**config.mk**
```make
export PLATFORM = asap7
export DESIGN_NAME = param_addsub_seq
export DESIGN_NICKNAME = d
export VERILOG_FILES = /design/src/rtl/addsub_pkg.sv /design/src/rtl/nbit_adder.sv /design/src/rtl/param_addsub_seq.sv
export SDC_FILE = /design/constraint.sdc
export NUM_CORES = 1
export LEC_CHECK = 0
export ABC_AREA = 1
export ABC_CLOCK_PERIOD_IN_PS = 375
export BUFFER_PORTS_ARGS = -buffer_cell BUFx2_ASAP7_75t_R
export CORE_MARGIN = 1
export CORE_UTILIZATION = 58
export CORNER = BC
export DETAILED_ROUTE_END_ITERATION = 6
export PLACE_DENSITY = 0.8
export SLEW_MARGIN = 20
export SYNTH_ARGS = -nofsm -noshare
export SYNTH_HDL_FRONTEND = slang
export SYNTH_SLANG_ARGS = --single-unit
```
**constraint.sdc**
```tcl
# times in ps, capacitances in fF
create_clock -name i_clk_in -period 375 [get_ports i_clk_in]
set_clock_uncertainty 10 [all_clocks]
set_input_delay 112.5 -clock i_clk_in [delete_from_list [all_inputs] [get_ports i_clk_in]]
set_output_delay 112.5 -clock i_clk_in [all_outputs]
set_load 5 [all_outputs]
```
**src/rtl/addsub_pkg.sv**
```systemverilog
// Shared definitions for the sequential add/subtract block: FSM encoding
// and the ASCII characters that select what the debug LEDs show.
package addsub_pkg;

  typedef enum logic [1:0] {
    ST_IDLE = 2'd0,
    ST_CALC = 2'd1,
    ST_DONE = 2'd2
  } state_t;

  localparam int CNT_W = 4;

  localparam logic [7:0] CH_CR     = 8'h0D;
  localparam logic [7:0] CH_Z      = 8'h7A;
  localparam logic [7:0] CH_LBRACE = 8'h7B;
  localparam logic [7:0] CH_PIPE   = 8'h7C;
  localparam logic [7:0] CH_RBRACE = 8'h7D;
  localparam logic [7:0] CH_TILDE  = 8'h7E;
  localparam logic [7:0] CH_DEL    = 8'h7F;

endpackage

```
**src/rtl/nbit_adder.sv**
```systemverilog
// Purely combinational ripple-carry adder: {carry, sum} = r1 + r2 + ci.
module nbit_adder #(
  parameter int WIDTH = 8
) (
  input  logic [WIDTH-1:0] r1,
  input  logic [WIDTH-1:0] r2,
  input  logic             ci,
  output logic [WIDTH-1:0] sum,
  output logic             carry
);

  logic c_s;

  // Ripple the carry bit by bit from the LSB
  always_comb begin
    sum = {WIDTH{1'b0}};
    c_s = ci;
    for (int i = 0; i < WIDTH; i++) begin
      sum[i] = r1[i] ^ r2[i] ^ c_s;
      c_s    = (r1[i] & r2[i]) | (c_s & (r1[i] ^ r2[i]));
    end
    carry = c_s;
  end

endmodule

```
**src/rtl/param_addsub_seq.sv**
```systemverilog
// Sequential add/subtract unit: edge-detected request, LAT-clock compute
// delay, RDY_W-clock ready pulse, rejected-request pulse and debug display.
module param_addsub_seq
  import addsub_pkg::*;
#(
  parameter int WIDTH = 8,
  parameter int LAT   = 4,
  parameter int RDY_W = 2
) (
  input  logic             i_clk_in,
  input  logic             i_rst,
  input  logic             i_data_rdy,
  input  logic             i_sub,
  input  logic [WIDTH-1:0] i_r1,
  input  logic [WIDTH-1:0] i_r2,
  input  logic             i_ctrl_signal,
  input  logic [7:0]       i_ctrl,
  output logic [WIDTH-1:0] o_sum,
  output logic             o_cout,
  output logic             o_ovf,
  output logic             o_rdy,
  output logic             o_busy,
  output logic             o_drop,
  output logic [7:0]       o_debug_led
);

  localparam int              MSB    = WIDTH - 1;
  localparam logic [CNT_W-1:0] LAT_LD = CNT_W'(LAT - 1);
  localparam logic [CNT_W-1:0] RDY_LD = CNT_W'(RDY_W - 1);

  state_t            state_r, state_s;
  logic [1:0]        tap_r;
  logic [CNT_W-1:0]  cnt_r, cnt_s;
  logic [WIDTH-1:0]  x_r, x_s, y_r, y_s, sum_r, sum_s, add_sum_s;
  logic              cin_r, cin_s, cout_r, cout_s, ovf_r, ovf_s;
  logic              rdy_r, rdy_s, busy_r, busy_s, drop_r, drop_s;
  logic              add_carry_s, req_s;
  logic [1:0]        state_bits_s;
  logic [7:0]        led_r, led_s, sum8_s, x8_s, y8_s, r1_8_s, r2_8_s;

  assign req_s        = tap_r[0] & ~tap_r[1];
  assign state_bits_s = state_r;

  nbit_adder #(.WIDTH(WIDTH)) u_adder (
    .r1    (x_r),
    .r2    (y_r),
    .ci    (cin_r),
    .sum   (add_sum_s),
    .carry (add_carry_s)
  );

  // Debug views are always 8 bits wide; narrow operands are zero-extended
  if (WIDTH >= 8) begin : g_wide
    assign sum8_s = sum_r[7:0];
    assign x8_s   = x_r[7:0];
    assign y8_s   = y_r[7:0];
    assign r1_8_s = i_r1[7:0];
    assign r2_8_s = i_r2[7:0];
  end else begin : g_narrow
    assign sum8_s = {{(8-WIDTH){1'b0}}, sum_r};
    assign x8_s   = {{(8-WIDTH){1'b0}}, x_r};
    assign y8_s   = {{(8-WIDTH){1'b0}}, y_r};
    assign r1_8_s = {{(8-WIDTH){1'b0}}, i_r1};
    assign r2_8_s = {{(8-WIDTH){1'b0}}, i_r2};
  end

  // Next-state and next-datapath logic; requests outside IDLE are dropped
  always_comb begin
    state_s = state_r;
    cnt_s   = cnt_r;
    x_s     = x_r;
    y_s     = y_r;
    cin_s   = cin_r;
    sum_s   = sum_r;
    cout_s  = cout_r;
    ovf_s   = ovf_r;
    rdy_s   = 1'b0;
    drop_s  = 1'b0;
    case (state_r)
      ST_IDLE: begin
        if (req_s) begin
          x_s     = i_r1;
          y_s     = i_sub ? ~i_r2 : i_r2;
          cin_s   = i_sub;
          cnt_s   = LAT_LD;
          state_s = ST_CALC;
        end else begin
          state_s = ST_IDLE;
        end
      end
      ST_CALC: begin
        drop_s = req_s;
        if (cnt_r == {CNT_W{1'b0}}) begin
          sum_s   = add_sum_s;
          cout_s  = add_carry_s;
          ovf_s   = (x_r[MSB] == y_r[MSB]) & (add_sum_s[MSB] != x_r[MSB]);
          cnt_s   = RDY_LD;
          rdy_s   = 1'b1;
          state_s = ST_DONE;
        end else begin
          cnt_s = cnt_r - {{(CNT_W-1){1'b0}}, 1'b1};
        end
      end
      ST_DONE: begin
        drop_s = req_s;
        if (cnt_r == {CNT_W{1'b0}}) begin
          state_s = ST_IDLE;
        end else begin
          cnt_s = cnt_r - {{(CNT_W-1){1'b0}}, 1'b1};
          rdy_s = 1'b1;
        end
      end
      default: begin
        state_s = ST_IDLE;
      end
    endcase
    busy_s = (state_s != ST_IDLE);
  end

  // Debug display select; unknown characters hold the current value
  always_comb begin
    led_s = led_r;
    if (i_ctrl_signal) begin
      case (i_ctrl)
        CH_CR:     led_s = {ovf_r, cout_r, sum8_s[5:0]};
        CH_LBRACE: led_s = x8_s;
        CH_RBRACE: led_s = y8_s;
        CH_PIPE:   led_s = r1_8_s;
        CH_TILDE:  led_s = r2_8_s;
        CH_Z:      led_s = {state_bits_s, cnt_r, cin_r, busy_r};
        CH_DEL:    led_s = 8'h00;
        default:   led_s = led_r;
      endcase
    end else begin
      led_s = sum8_s;
    end
  end

  // FSM state register
  always_ff @(posedge i_clk_in or posedge i_rst) begin
    if (i_rst) begin
      state_r <= ST_IDLE;
    end else begin
      state_r <= state_s;
    end
  end

  // Datapath, request tap and registered outputs
  always_ff @(posedge i_clk_in or posedge i_rst) begin
    if (i_rst) begin
      tap_r  <= 2'b00;
      cnt_r  <= {CNT_W{1'b0}};
      x_r    <= {WIDTH{1'b0}};
      y_r    <= {WIDTH{1'b0}};
      cin_r  <= 1'b0;
      sum_r  <= {WIDTH{1'b0}};
      cout_r <= 1'b0;
      ovf_r  <= 1'b0;
      rdy_r  <= 1'b0;
      busy_r <= 1'b0;
      drop_r <= 1'b0;
      led_r  <= 8'h00;
    end else begin
      tap_r  <= {tap_r[0], i_data_rdy};
      cnt_r  <= cnt_s;
      x_r    <= x_s;
      y_r    <= y_s;
      cin_r  <= cin_s;
      sum_r  <= sum_s;
      cout_r <= cout_s;
      ovf_r  <= ovf_s;
      rdy_r  <= rdy_s;
      busy_r <= busy_s;
      drop_r <= drop_s;
      led_r  <= led_s;
    end
  end

  assign o_sum       = sum_r;
  assign o_cout      = cout_r;
  assign o_ovf       = ovf_r;
  assign o_rdy       = rdy_r;
  assign o_busy      = busy_r;
  assign o_drop      = drop_r;
  assign o_debug_led = led_r;

endmodule

```
Word-level counts from Yosys, hierarchy flattened
Index checks and enable logic that the tools add are counted.
{"block": "totals", "memories": 0, "ram_bits": 0, "latchBits": 0, "in_bits": 29, "reg_bits": 46, "wordCells": 95, "romBits": 0}
{"block": "classes", "n_div": 0, "mux": 15, "shift": 0, "mul": 0, "n_eq_ne": 14, "magnitude_cmp": 0, "addsub": 1, "bitwise": 44, "n_reduce_logical": 8}
{"cell": "8-bit case mux with 7 select lines", "n": 1}
{"cell": "8-bit by 7-bit == test with 1-bit output, second input constant", "n": 6}
{"cell": "1-bit bitwise AND", "n": 18}
{"cell": "8-bit 2-to-1 mux", "n": 2}
{"cell": "1-bit bitwise XOR", "n": 16}
{"cell": "4-bit 2-to-1 mux", "n": 3}
{"cell": "4-bit case mux with 3 select lines", "n": 1}
{"cell": "8-bit by 4-bit == test with 1-bit output, second input constant", "n": 1}
{"cell": "8-bit by 1-bit inequality test with 1-bit output, second input constant", "n": 1}
{"cell": "8-bit NOT", "n": 1}
{"cell": "1-bit OR", "n": 8}
{"cell": "2-bit case mux with 3 select lines", "n": 1}
{"cell": "4-bit logical NOT", "n": 1}
{"cell": "1-bit 2-to-1 mux", "n": 4}
{"cell": "2-bit 2-to-1 mux", "n": 2}
{"cell": "2-bit inequality test, second input constant", "n": 2}
{"cell": "2-bit AND reduction", "n": 2}
{"cell": "4-bit by 1-bit subtractor with 4-bit output, second input constant", "n": 1}
{"cell": "3-bit AND reduction", "n": 1}
{"cell": "3-bit nonzero test", "n": 1}
{"cell": "2-bit by 1-bit == test with 1-bit output, second input constant", "n": 1}
{"cell": "2-bit == test, second input constant", "n": 1}
{"cell": "2-bit logical NOT", "n": 1}
{"cell": "1-bit case mux with 2 select lines", "n": 1}
{"cell": "other kinds (5)", "n": 5}

Depth between registers and ports, before layout
Gate-level depths: netlist of the first run.
{"block": "depth", "ltp_word": 18, "ltp_mapped": 18, "mapped_depth_nobuf": 18}

Cells and area by module
A second synthesis of the first run with hierarchy kept.
{"block": "unflattened", "cells_unflattened": 349, "area_unflattened_um2": 45.358}
{"module": "param_addsub_seq", "instances": 1, "cells_each": 325, "area_each_um2": 42.559}
{"module": "nbit_adder", "instances": 1, "cells_each": 24, "area_each_um2": 2.799}

Least setup slack after synthesis of the first run
OpenSTA, ideal clock, no wires.
{"block": "synth_path", "kind": "reg-to-reg", "startpoint": "reg y_r[0], in the netlist y8_s[0]", "endpoint": "reg sum_r[7], in the netlist o_sum[7]", "t_arrival_ps": 332.9, "synth_period_minus_slack_ps": 357.6, "path_stages_with_launch": 19, "setup_slack_ps": 17.4, "cell_sequence": "DFFASRHQNx1 -> INVx1 -> FAx1 -> INVx1 -> FAx1 -> INVx1 -> FAx1 -> INVx1 -> FAx1 -> INVx1 -> FAx1 -> INVx1 -> FAx1 -> INVx1 -> FAx1 -> INVx1 -> FAx1 -> NAND2x1 -> OA21x2"}
{"block": "synth_via", "elab_chain_cells": 16}
{"element": "start, declared", "line_no": "param_addsub_seq.sv:34", "text": "logic [WIDTH-1:0] x_r, x_s, y_r, y_s, sum_r, sum_s, add_sum_s;"}
{"element": "start signal, assigned", "line_no": "param_addsub_seq.sv:154", "text": "y_r <= {WIDTH{1'b0}};"}
{"element": "start signal, assigned", "line_no": "param_addsub_seq.sv:167", "text": "y_r <= y_s;"}
{"element": "1-bit bitwise XOR", "line_no": "nbit_adder.sv:20", "text": "c_s = (r1[i] & r2[i]) | (c_s & (r1[i] ^ r2[i]));"}
{"element": "1-bit bitwise AND", "line_no": "nbit_adder.sv:20"}
{"element": "1-bit OR (*)", "line_no": "nbit_adder.sv:20"}
{"element": "1-bit bitwise AND (*)", "line_no": "nbit_adder.sv:20"}
{"element": "1-bit OR (*)", "line_no": "nbit_adder.sv:20"}
{"element": "1-bit bitwise AND (*)", "line_no": "nbit_adder.sv:20"}
{"element": "1-bit OR (*)", "line_no": "nbit_adder.sv:20"}
{"element": "1-bit bitwise AND (*)", "line_no": "nbit_adder.sv:20"}
{"element": "1-bit OR (*)", "line_no": "nbit_adder.sv:20"}
{"element": "1-bit bitwise AND (*)", "line_no": "nbit_adder.sv:20"}
{"element": "1-bit OR (*)", "line_no": "nbit_adder.sv:20"}
{"element": "1-bit bitwise AND (*)", "line_no": "nbit_adder.sv:20"}
{"element": "1-bit OR (*)", "line_no": "nbit_adder.sv:20"}
{"element": "1-bit bitwise AND (*)", "line_no": "nbit_adder.sv:20"}
{"element": "1-bit OR (*)", "line_no": "nbit_adder.sv:20"}
{"element": "1-bit bitwise XOR (*)", "line_no": "nbit_adder.sv:19", "text": "sum[i] = r1[i] ^ r2[i] ^ c_s;"}
{"element": "end signal, assigned", "line_no": "param_addsub_seq.sv:156", "text": "sum_r <= {WIDTH{1'b0}};"}
{"element": "end signal, assigned", "line_no": "param_addsub_seq.sv:169", "text": "sum_r <= sum_s;"}
{"element": "end, declared", "line_no": "param_addsub_seq.sv:34"}
Every way passes the cells marked *; elsewhere a longest branch is shown, timed or not.
A chain may end at the register's enable or synchronous reset.

Worst setup path in the final report of the first run
Ends and elaborated chain as after synthesis.

==> run_results.csv, run 1 <==
group,metric,value,unit
run_status,outcome,"finished, final reports clean",
yosys,yosysSeqAreaShare,0.378,
setup_path,crit_type,"reg -> reg",
setup_path,cp.required,394,ps
setup_path,r2r-start,"y8_s[0]$_DFFE_PP0P_",
yosys,synth_top_area_cell,"DFFASRHQNx1",
pwr,p_total,959,uW
final_layout,drive_gt1_frac,0.255,
floorplanning,fp.coreArea,75.6,sq um
setup_path,r2r_cells,18,
grt,grt_overflow,0,
final_layout,num-fill-cells,447,
drt,vias,3072,
placement,gp_congestion,0.537,
pwr,irDropWorstVdd,4.10,mV
sta,setup_viol,0,
yosys,synthTopCellsByCount,"INVx1 (59), DFFASRHQNx1 (45), AO21x1 (31)",
yosys,synthFlopType,"DFFASRHQNx1",
sta,min_period_over_period,0.992,
job,drv_cap,0,
sta,post-route-min-period,372,ps
setup_path,endpoint,"o_sum[7]$_DFFE_PP0P_",
drt,first_pass_iters,3,
yosys,synth_warnings,1,
floorplanning,io_pins,50,
setup_path,critical_path_buf_inv_count,8,
pwr,combinationalPowerShare,0.559,
drt,drc,0,
clock_tree,tritoncts,"built",
setup_path,critical_path.max_fanout,2,
drt,drtAntennaViolNets,0,
setup_path,critical_path.max_stage_delay,47,ps
setup_path,r2r-end,"o_sum[7]$_DFFE_PP0P_",
pwr,power.share.clock,0.101,
yosys,ys_ff_latch,45,
setup_path,ff2ff_setup_slack,3,ps
floorplanning,dieHeight,10.8,um
setup_path,critPathSlowestCell,"DFFASRHQNx1",
pwr,p_leak,0.0262,uW
sta,report.final.slew_viol_count,0,
placement,dp_hpwl,668,um
final_layout,n_antenna_cell,0,
yosys,synthCells,333,
drt,wl_m4,98,um
yosys,synthMostInstantiatedCell,"INVx1",
placement,pre_cts_slack,-1.26,ps
drt,dr_wl_m3,436,um
sta,timing.fmax,2690,MHz
final_layout,area_growth,16.6,%
setup_path,cp.arrival,391,ps
grt,grt_pass1_wl,1370,um
setup_path,path_cells,"INVx2 -> FAx1 -> INVx1 -> FAx1 -> INVx1 -> FAx1 -> INVx1 -> FAx1 -> INVx1 -> FAx1 -> INVx1 -> FAx1 -> INVx1 -> FAx1 -> INVx1 -> FAx1 -> NAND2x1 -> OA21x2",
grt,track_usage,0.0943,
final_layout,seq_area,17.1,sq um
pwr,p_sw_frac,0.451,
setup_path,cp_top_family,"adder cells",
floorplanning,die_area,117,sq um
yosys,async_flop_share,1.00,
sta,slew_headroom,0.572,
drt,wire_per_inst,1.73,um
placement,io_buffers,49,
setup_path,crit_cells,18,
final_layout,final_area,52.6,sq um
floorplanning,start_util,0.598,
yosys,synth_area,45.2,sq um
clock_tree,cts-htree-levels,2,
clock_tree,cts.sinks,45,
clock_tree,clk_path_buf_depth,2,
clock_tree,clk_latency,43,ps
clock_tree,clkTransAtPathRegs,34,ps
clock_tree,numCtsBuffers,5,
placement,dpl-instance-area,51.9,sq um
grt,grt_pass1_vias,2960,
clock_tree,cts_root_buf,"BUFx2",
drt,viasPerCell,6.26,
pwr,switchingPower,432,uW
setup_path,startpoint_type,"register",
pwr,power.density,18200,nW/um^2
drt,finalWirelength,848,um
clock_tree,cts_setup_buffers,0,
floorplanning,die_w,10.8,um
clock_tree,postCtsHoldBufs,0,
final_layout,instances_no_fill,491,
drt,m2_length,286,um
final_layout,final_util,0.697,
yosys,ys_top_cells_by_area,"DFFASRHQNx1 (38%), NAND3x1 (10%), AO21x1 (6.0%), NAND2x1 (5.8%), INVx1 (5.7%)",
placement,dp_cells,483,
sta,rsz0062_at_grt,"yes",
grt,grt_start_max_net_pins,46,
drt,drt_iter0_drc,86,
pwr,p_seq_frac,0.340,
setup_path,worstSetupEndpointType,"register",
yosys,yosysTopAreaCellShare,0.378,
final_layout,finalNetCount,463,
floorplanning,rows,32,
setup_path,startpoint,"y8_s[0]$_DFFE_PP0P_",
sta,tightest_slew,137,ps
sta,fin_ws,2.99,ps
final_layout,multiInputGateArea,24.2,sq um
min_path,min-delay-path-class,"reg -> reg",
pwr,intPower,527,uW
yosys,netlist-cell-type-count,27,
sta,hold_viol_final,0,
yosys,synth.avg_cell_area,0.136,sq um
setup_path,worst_path_most_repeated_cell,"FAx1",
[logic make-up after synthesis]
logic type,Yosys count,synth area share
flops,45,0.378
fa+ha+maj,8,0.0362
compound gates,67,0.154
xor+xnor,8,0.0284
buf+inv,74,0.0846
other cells,1,0.000968
simple gates,130,0.319
[worst min path at each step]
stage               slack, ps                 end  cells past startpoint          startpoint
CTS                        24  tap_r[1]$_DFF_PP0_                      1  tap_r[0]$_DFF_PP0_
global placement           24  tap_r[1]$_DFF_PP0_                      1  tap_r[0]$_DFF_PP0_
detailed placement         24  tap_r[1]$_DFF_PP0_                      1  tap_r[0]$_DFF_PP0_
floorplan                  22  tap_r[1]$_DFF_PP0_                      1  tap_r[0]$_DFF_PP0_
finish                     24  tap_r[1]$_DFF_PP0_                      1  tap_r[0]$_DFF_PP0_
global route               25  tap_r[1]$_DFF_PP0_                      1  tap_r[0]$_DFF_PP0_
[flip-flops by register name (all words and copies together), names as in the netlist]
name,count
y8_s,8
o_rdy,1
o_ovf,1
cnt_r,4
o_sum,8
x8_s,8
o_drop,1
state_bits_s,1
o_busy,1
o_debug_led,8
tap_r,2
cin_r,1
o_cout,1
[metrics by stage]
stage	setup TNS (ps)	hold WS, ps
detailed placement	-1.26	24.0
CTS	0	23.5
global route	-12.2	24.5
global placement	0	23.7
floorplan	0	22.3
finish	0	23.7
[power by group through the flow]
stage | sequential (uW) | clock [uW] | combinational, uW
2_1_floorplan | 327 | 0 | 446
3_3_place_gp | 330 | 0 | 528
3_5_place_dp | 332 | 0 | 537
4_1_cts | 326 | 96.3 | 538
5_1_grt | 330 | 101 | 559
6_report | 326 | 97.1 | 536
[cell type report]
type,count,area share
clock buffer,6,0.0102
clock inverter,2,0.00305
inverter,62,0.0532
multi-input combinational,213,0.461
sequential,45,0.324
tap,64,0.0354
tie,45,0.0374
timing repair buffer,54,0.0762
[what timing repair did]
action                                  CTS  global route
gates resized for setup                   1             0
pin swaps                                 4             0
endpoints found under the setup margin    1             1
[worst register-to-register path: stages, from the launching register on]
cell and delay, ps:
DFFASRHQNx1 47, INVx2 10, FAx1 17, INVx1 13, FAx1 19, INVx1 14
FAx1 17, INVx1 12, FAx1 17, INVx1 13, FAx1 17, INVx1 13
FAx1 17, INVx1 12, FAx1 21, INVx1 17, FAx1 39, NAND2x1 12
OA21x2 19
[routing by layer]
| metal | part of all wire | vias to the layer above | track usage |
|---|---|---|---|
| M3 | 0.51 | 186 | 0.201 |
| M2 | 0.34 | 1674 | 0.202 |
| M6 | 0 | 0 | 0 |
| M7 | 0 | - | 0 |
| M4 | 0.12 | 31 | 0.0312 |
| M1 | - | 1181 | - |
| M5 | 0.032 | 0 | 0.0254 |
[cell usage in the layout (no fill, tap or decap), types with 2 or more instances in the layout]
cell	instances
INVx1	58
BUFx2	54
DFFASRHQNx1	45
TIEHIx1	45
AO21x1	31
NAND2x1	30
NAND3x1	29
AND3x1	25
NOR2x1	20
OA21x2	12
OAI21x1	12
AND2x2	9
XOR2x2	8
FAx1	8
AOI21x1	5
OR2x2	5
AOI22x1	5
BUFx3	5
NAND2x2	4
NOR3x1	4
INVx2	3
NOR2x2	3
INVx4	2
Note: power is estimated with default switching activity, not from simulation.
==> inputs of run 2 (changes only) <==
--- a/config.mk
+++ b/config.mk
@@ -5,12 +5,13 @@
 export SDC_FILE = /design/constraint.sdc
 export NUM_CORES = 1
 export LEC_CHECK = 0
-export ABC_AREA = 1
+export ABC_AREA = 0
 export ABC_CLOCK_PERIOD_IN_PS = 375
 export BUFFER_PORTS_ARGS = -buffer_cell BUFx2_ASAP7_75t_R
 export CORE_MARGIN = 1
-export CORE_UTILIZATION = 58
+export CORE_UTILIZATION = 57
 export CORNER = BC
+export CTS_CLUSTER_DIAMETER = 30
 export DETAILED_ROUTE_END_ITERATION = 6
 export PLACE_DENSITY = 0.8
 export SLEW_MARGIN = 20
==> run 2 against run 1 <==
- critical path depth is the same
- critical path type unchanged
- non-clock buffer count grew 2
- global-route usage shrank 0.23 points
- fmax grew 1.5%
- flip-flop and latch count is the same
- cell count shrank 11%
- sequential share of layout area grew 4.1 points
==> run_results.csv, run 2 <==
group,metric,value,unit
clock_tree,cts_root_buf,"BUFx2",
yosys,synth_area,39.2,sq um
drt,drtAntennaViolNets,0,
setup_path,cp.arrival,384,ps
setup_path,r2r-end,"o_sum[7]$_DFFE_PP0P_",
grt,grt_pass1_wl,1270,um
grt,track_usage,0.0920,
yosys,synth_top_area_cell,"DFFASRHQNx1",
sta,setup_viol,0,
yosys,synthTopCellsByCount,"INVx1 (58), DFFASRHQNx1 (45), OA21x2 (28)",
setup_path,r2r-start,"cin_r$_DFFE_PP0P_",
sta,rsz0062_at_grt,"yes",
yosys,netlist-cell-type-count,32,
setup_path,endpoint,"o_sum[7]$_DFFE_PP0P_",
placement,gp_congestion,0.553,
grt,grt_start_max_net_pins,46,
floorplanning,die_area,106,sq um
floorplanning,start_util,0.586,
pwr,p_leak,0.0226,uW
yosys,synth.avg_cell_area,0.139,sq um
floorplanning,die_w,10.3,um
setup_path,crit_type,"reg -> reg",
final_layout,drive_gt1_frac,0.342,
final_layout,finalNetCount,413,
yosys,synthMostInstantiatedCell,"INVx1",
yosys,yosysTopAreaCellShare,0.435,
final_layout,final_util,0.699,
setup_path,startpoint_type,"register",
sta,hold_viol_final,0,
drt,drt_iter0_drc,66,
clock_tree,cts.sinks,45,
pwr,power.density,21800,nW/um^2
clock_tree,numCtsBuffers,5,
setup_path,critical_path.max_fanout,2,
sta,post-route-min-period,367,ps
sta,timing.fmax,2730,MHz
drt,vias,2907,
yosys,synth_warnings,1,
final_layout,layout_common_cells,"INVx1 (56), BUFx2 (55), DFFASRHQNx1 (45), TIEHIx1 (45), OA21x2 (28)",
sta,tightest_slew,126,ps
drt,drc,0,
pwr,p_sw_frac,0.412,
grt,grt_overflow,0,
sta,whs,26.4,ps
floorplanning,dieHeight,10.3,um
final_layout,n_antenna_cell,0,
yosys,ys_top_cells_by_area,"DFFASRHQNx1 (43%), OA21x2 (7.3%), INVx1 (6.5%), AO32x1 (4.8%), FAx1 (4.2%)",
setup_path,ff2ff_setup_slack,8,ps
placement,io_buffers,49,
yosys,synthCells,283,
drt,viasPerCell,6.65,
final_layout,num-fill-cells,375,
setup_path,startpoint,"cin_r$_DFFE_PP0P_",
yosys,yosysSeqAreaShare,0.435,
clock_tree,postCtsHoldBufs,0,
clock_tree,tritoncts,"built",
drt,first_pass_iters,4,
floorplanning,rows,30,
drt,wire_per_inst,1.79,um
sta,slew_headroom,0.606,
floorplanning,fp.coreArea,66.9,sq um
min_path,min_from,"tap_r[0]$_DFF_PP0_",
pwr,power.share.clock,0.114,
floorplanning,io_pins,50,
min_path,min-delay-path-class,"reg -> reg",
pwr,intPower,599,uW
grt,grt_pass1_vias,2804,
clock_tree,clk_path_buf_depth,2,
yosys,async_flop_share,1.00,
final_layout,final_common_cell,"INVx1",
clock_tree,clk_latency,41,ps
pwr,p_seq_frac,0.346,
clock_tree,cts-htree-levels,2,
pwr,irDropWorstVdd,4.29,mV
clock_tree,clkTransAtPathRegs,30,ps
job,drv_cap,0,
final_layout,area_growth,19.2,%
setup_path,worstSetupEndpointType,"register",
placement,dp_hpwl,586,um
setup_path,cp.required,393,ps
yosys,synthFlopType,"DFFASRHQNx1",
pwr,switchingPower,420,uW
run_status,outcome,"finished, final reports clean",
drt,finalWirelength,782,um
pwr,combinationalPowerShare,0.541,
sta,report.final.slew_viol_count,0,
setup_path,r2r_cells,18,
sta,min_period_over_period,0.978,
yosys,ys_ff_latch,45,
-- run 2: cell count changes in the layout (fill, tap and decap cells not counted), moves of 11 or more --
cell / change
AND3x1: -19
AO21x1: -21
AO32x1: +16
NAND2x1: -15
NAND3x1: -27
NOR2x1: -11
OA21x2: +16
OAI21x1: -11
OR2x2: +12
-- run 2: power by group through the flow --
| stage | Sequential (uW) | Combinational [uW] | Clock [uW] |
|---|---|---|---|
| floorplan | 344 | 461 | 0 |
| global placement | 356 | 532 | 0 |
| detailed placement | 357 | 536 | 0 |
| CTS | 351 | 548 | 116 |
| global route | 357 | 574 | 121 |
| finish | 352 | 551 | 116 |
-- run 2: cells by family (layout without fill, tap and decap cells) --
kind of cell	after synthesis	after routing	share of synthesized area
buffers and inverters	72	122	0.0967
xor gates and xnor gates	9	9	0.0368
DFF	45	45	0.435
other	1	45	0.00112
AOI/OAI and AO/OA	79	79	0.226
adders and majority gates	8	8	0.0416
and+or+nand+nor	69	69	0.162
-- run 2: stage by stage --
step / power [uW] / setup WS (ps) / cells / TNS, ps / area (sq um)
3_5_place_dp: 893 / 2.90 / 426 / 0 / 45.6
2_1_floorplan: 805 / 17.5 / 327 / 0 / 41.1
3_3_place_gp: 888 / 6.34 / 426 / 0 / 45.6
6_report: 1020 / 8.38 / 437 / 0 / 46.8
4_1_cts: 1020 / 0.587 / 436 / 0 / 46.6
5_1_grt: 1050 / -5.86 / 437 / -5.86 / 46.8
-- run 2: worst min path at each step --
stage,end,slack [ps],cells past startpoint
2_1_floorplan,tap_r[1]$_DFF_PP0_,25,1
3_3_place_gp,tap_r[1]$_DFF_PP0_,26,1
3_5_place_dp,tap_r[1]$_DFF_PP0_,27,1
4_1_cts,tap_r[1]$_DFF_PP0_,26,1
5_1_grt,tap_r[1]$_DFF_PP0_,27,1
6_report,tap_r[1]$_DFF_PP0_,26,1
-- run 2: what timing repair did --
action                     CTS  global route
setup endpoints to repair    1             2
gates resized for setup      0             2
setup buffers                2             1
pin swaps                    2             8
-- run 2: layer usage --
layer	vias up	global-route usage	routed length (um)
M1	1059	-	-
M2	1586	0.193	249
M3	231	0.201	413
M4	31	0.0292	95
M5	0	0.0230	25
M6	0	0	0
M7	-	0	0
-- run 2: cell type report --
cell class / count / area [sq um] / share of cell area
inverter: 58 / 2.57 / 0.0549
tap: 60 / 1.75 / 0.0374
tie: 45 / 1.97 / 0.0421
timing repair buffer: 56 / 4.18 / 0.0895
multi-input combinational: 165 / 18.3 / 0.392
sequential: 45 / 17.1 / 0.365
clock buffer: 8 / 0.904 / 0.0193
-- run 2: critical path: stages, from the launching register on --
cell	delay, ps
DFFASRHQNx1	49
INVx2	10
FAx1	16
INVx1	12
FAx1	17
INVx1	12
FAx1	17
INVx1	12
FAx1	17
INVx1	12
FAx1	17
INVx1	12
FAx1	17
INVx1	14
FAx1	22
INVx1	18
FAx1	38
NAND2x1	12
OA21x2	18
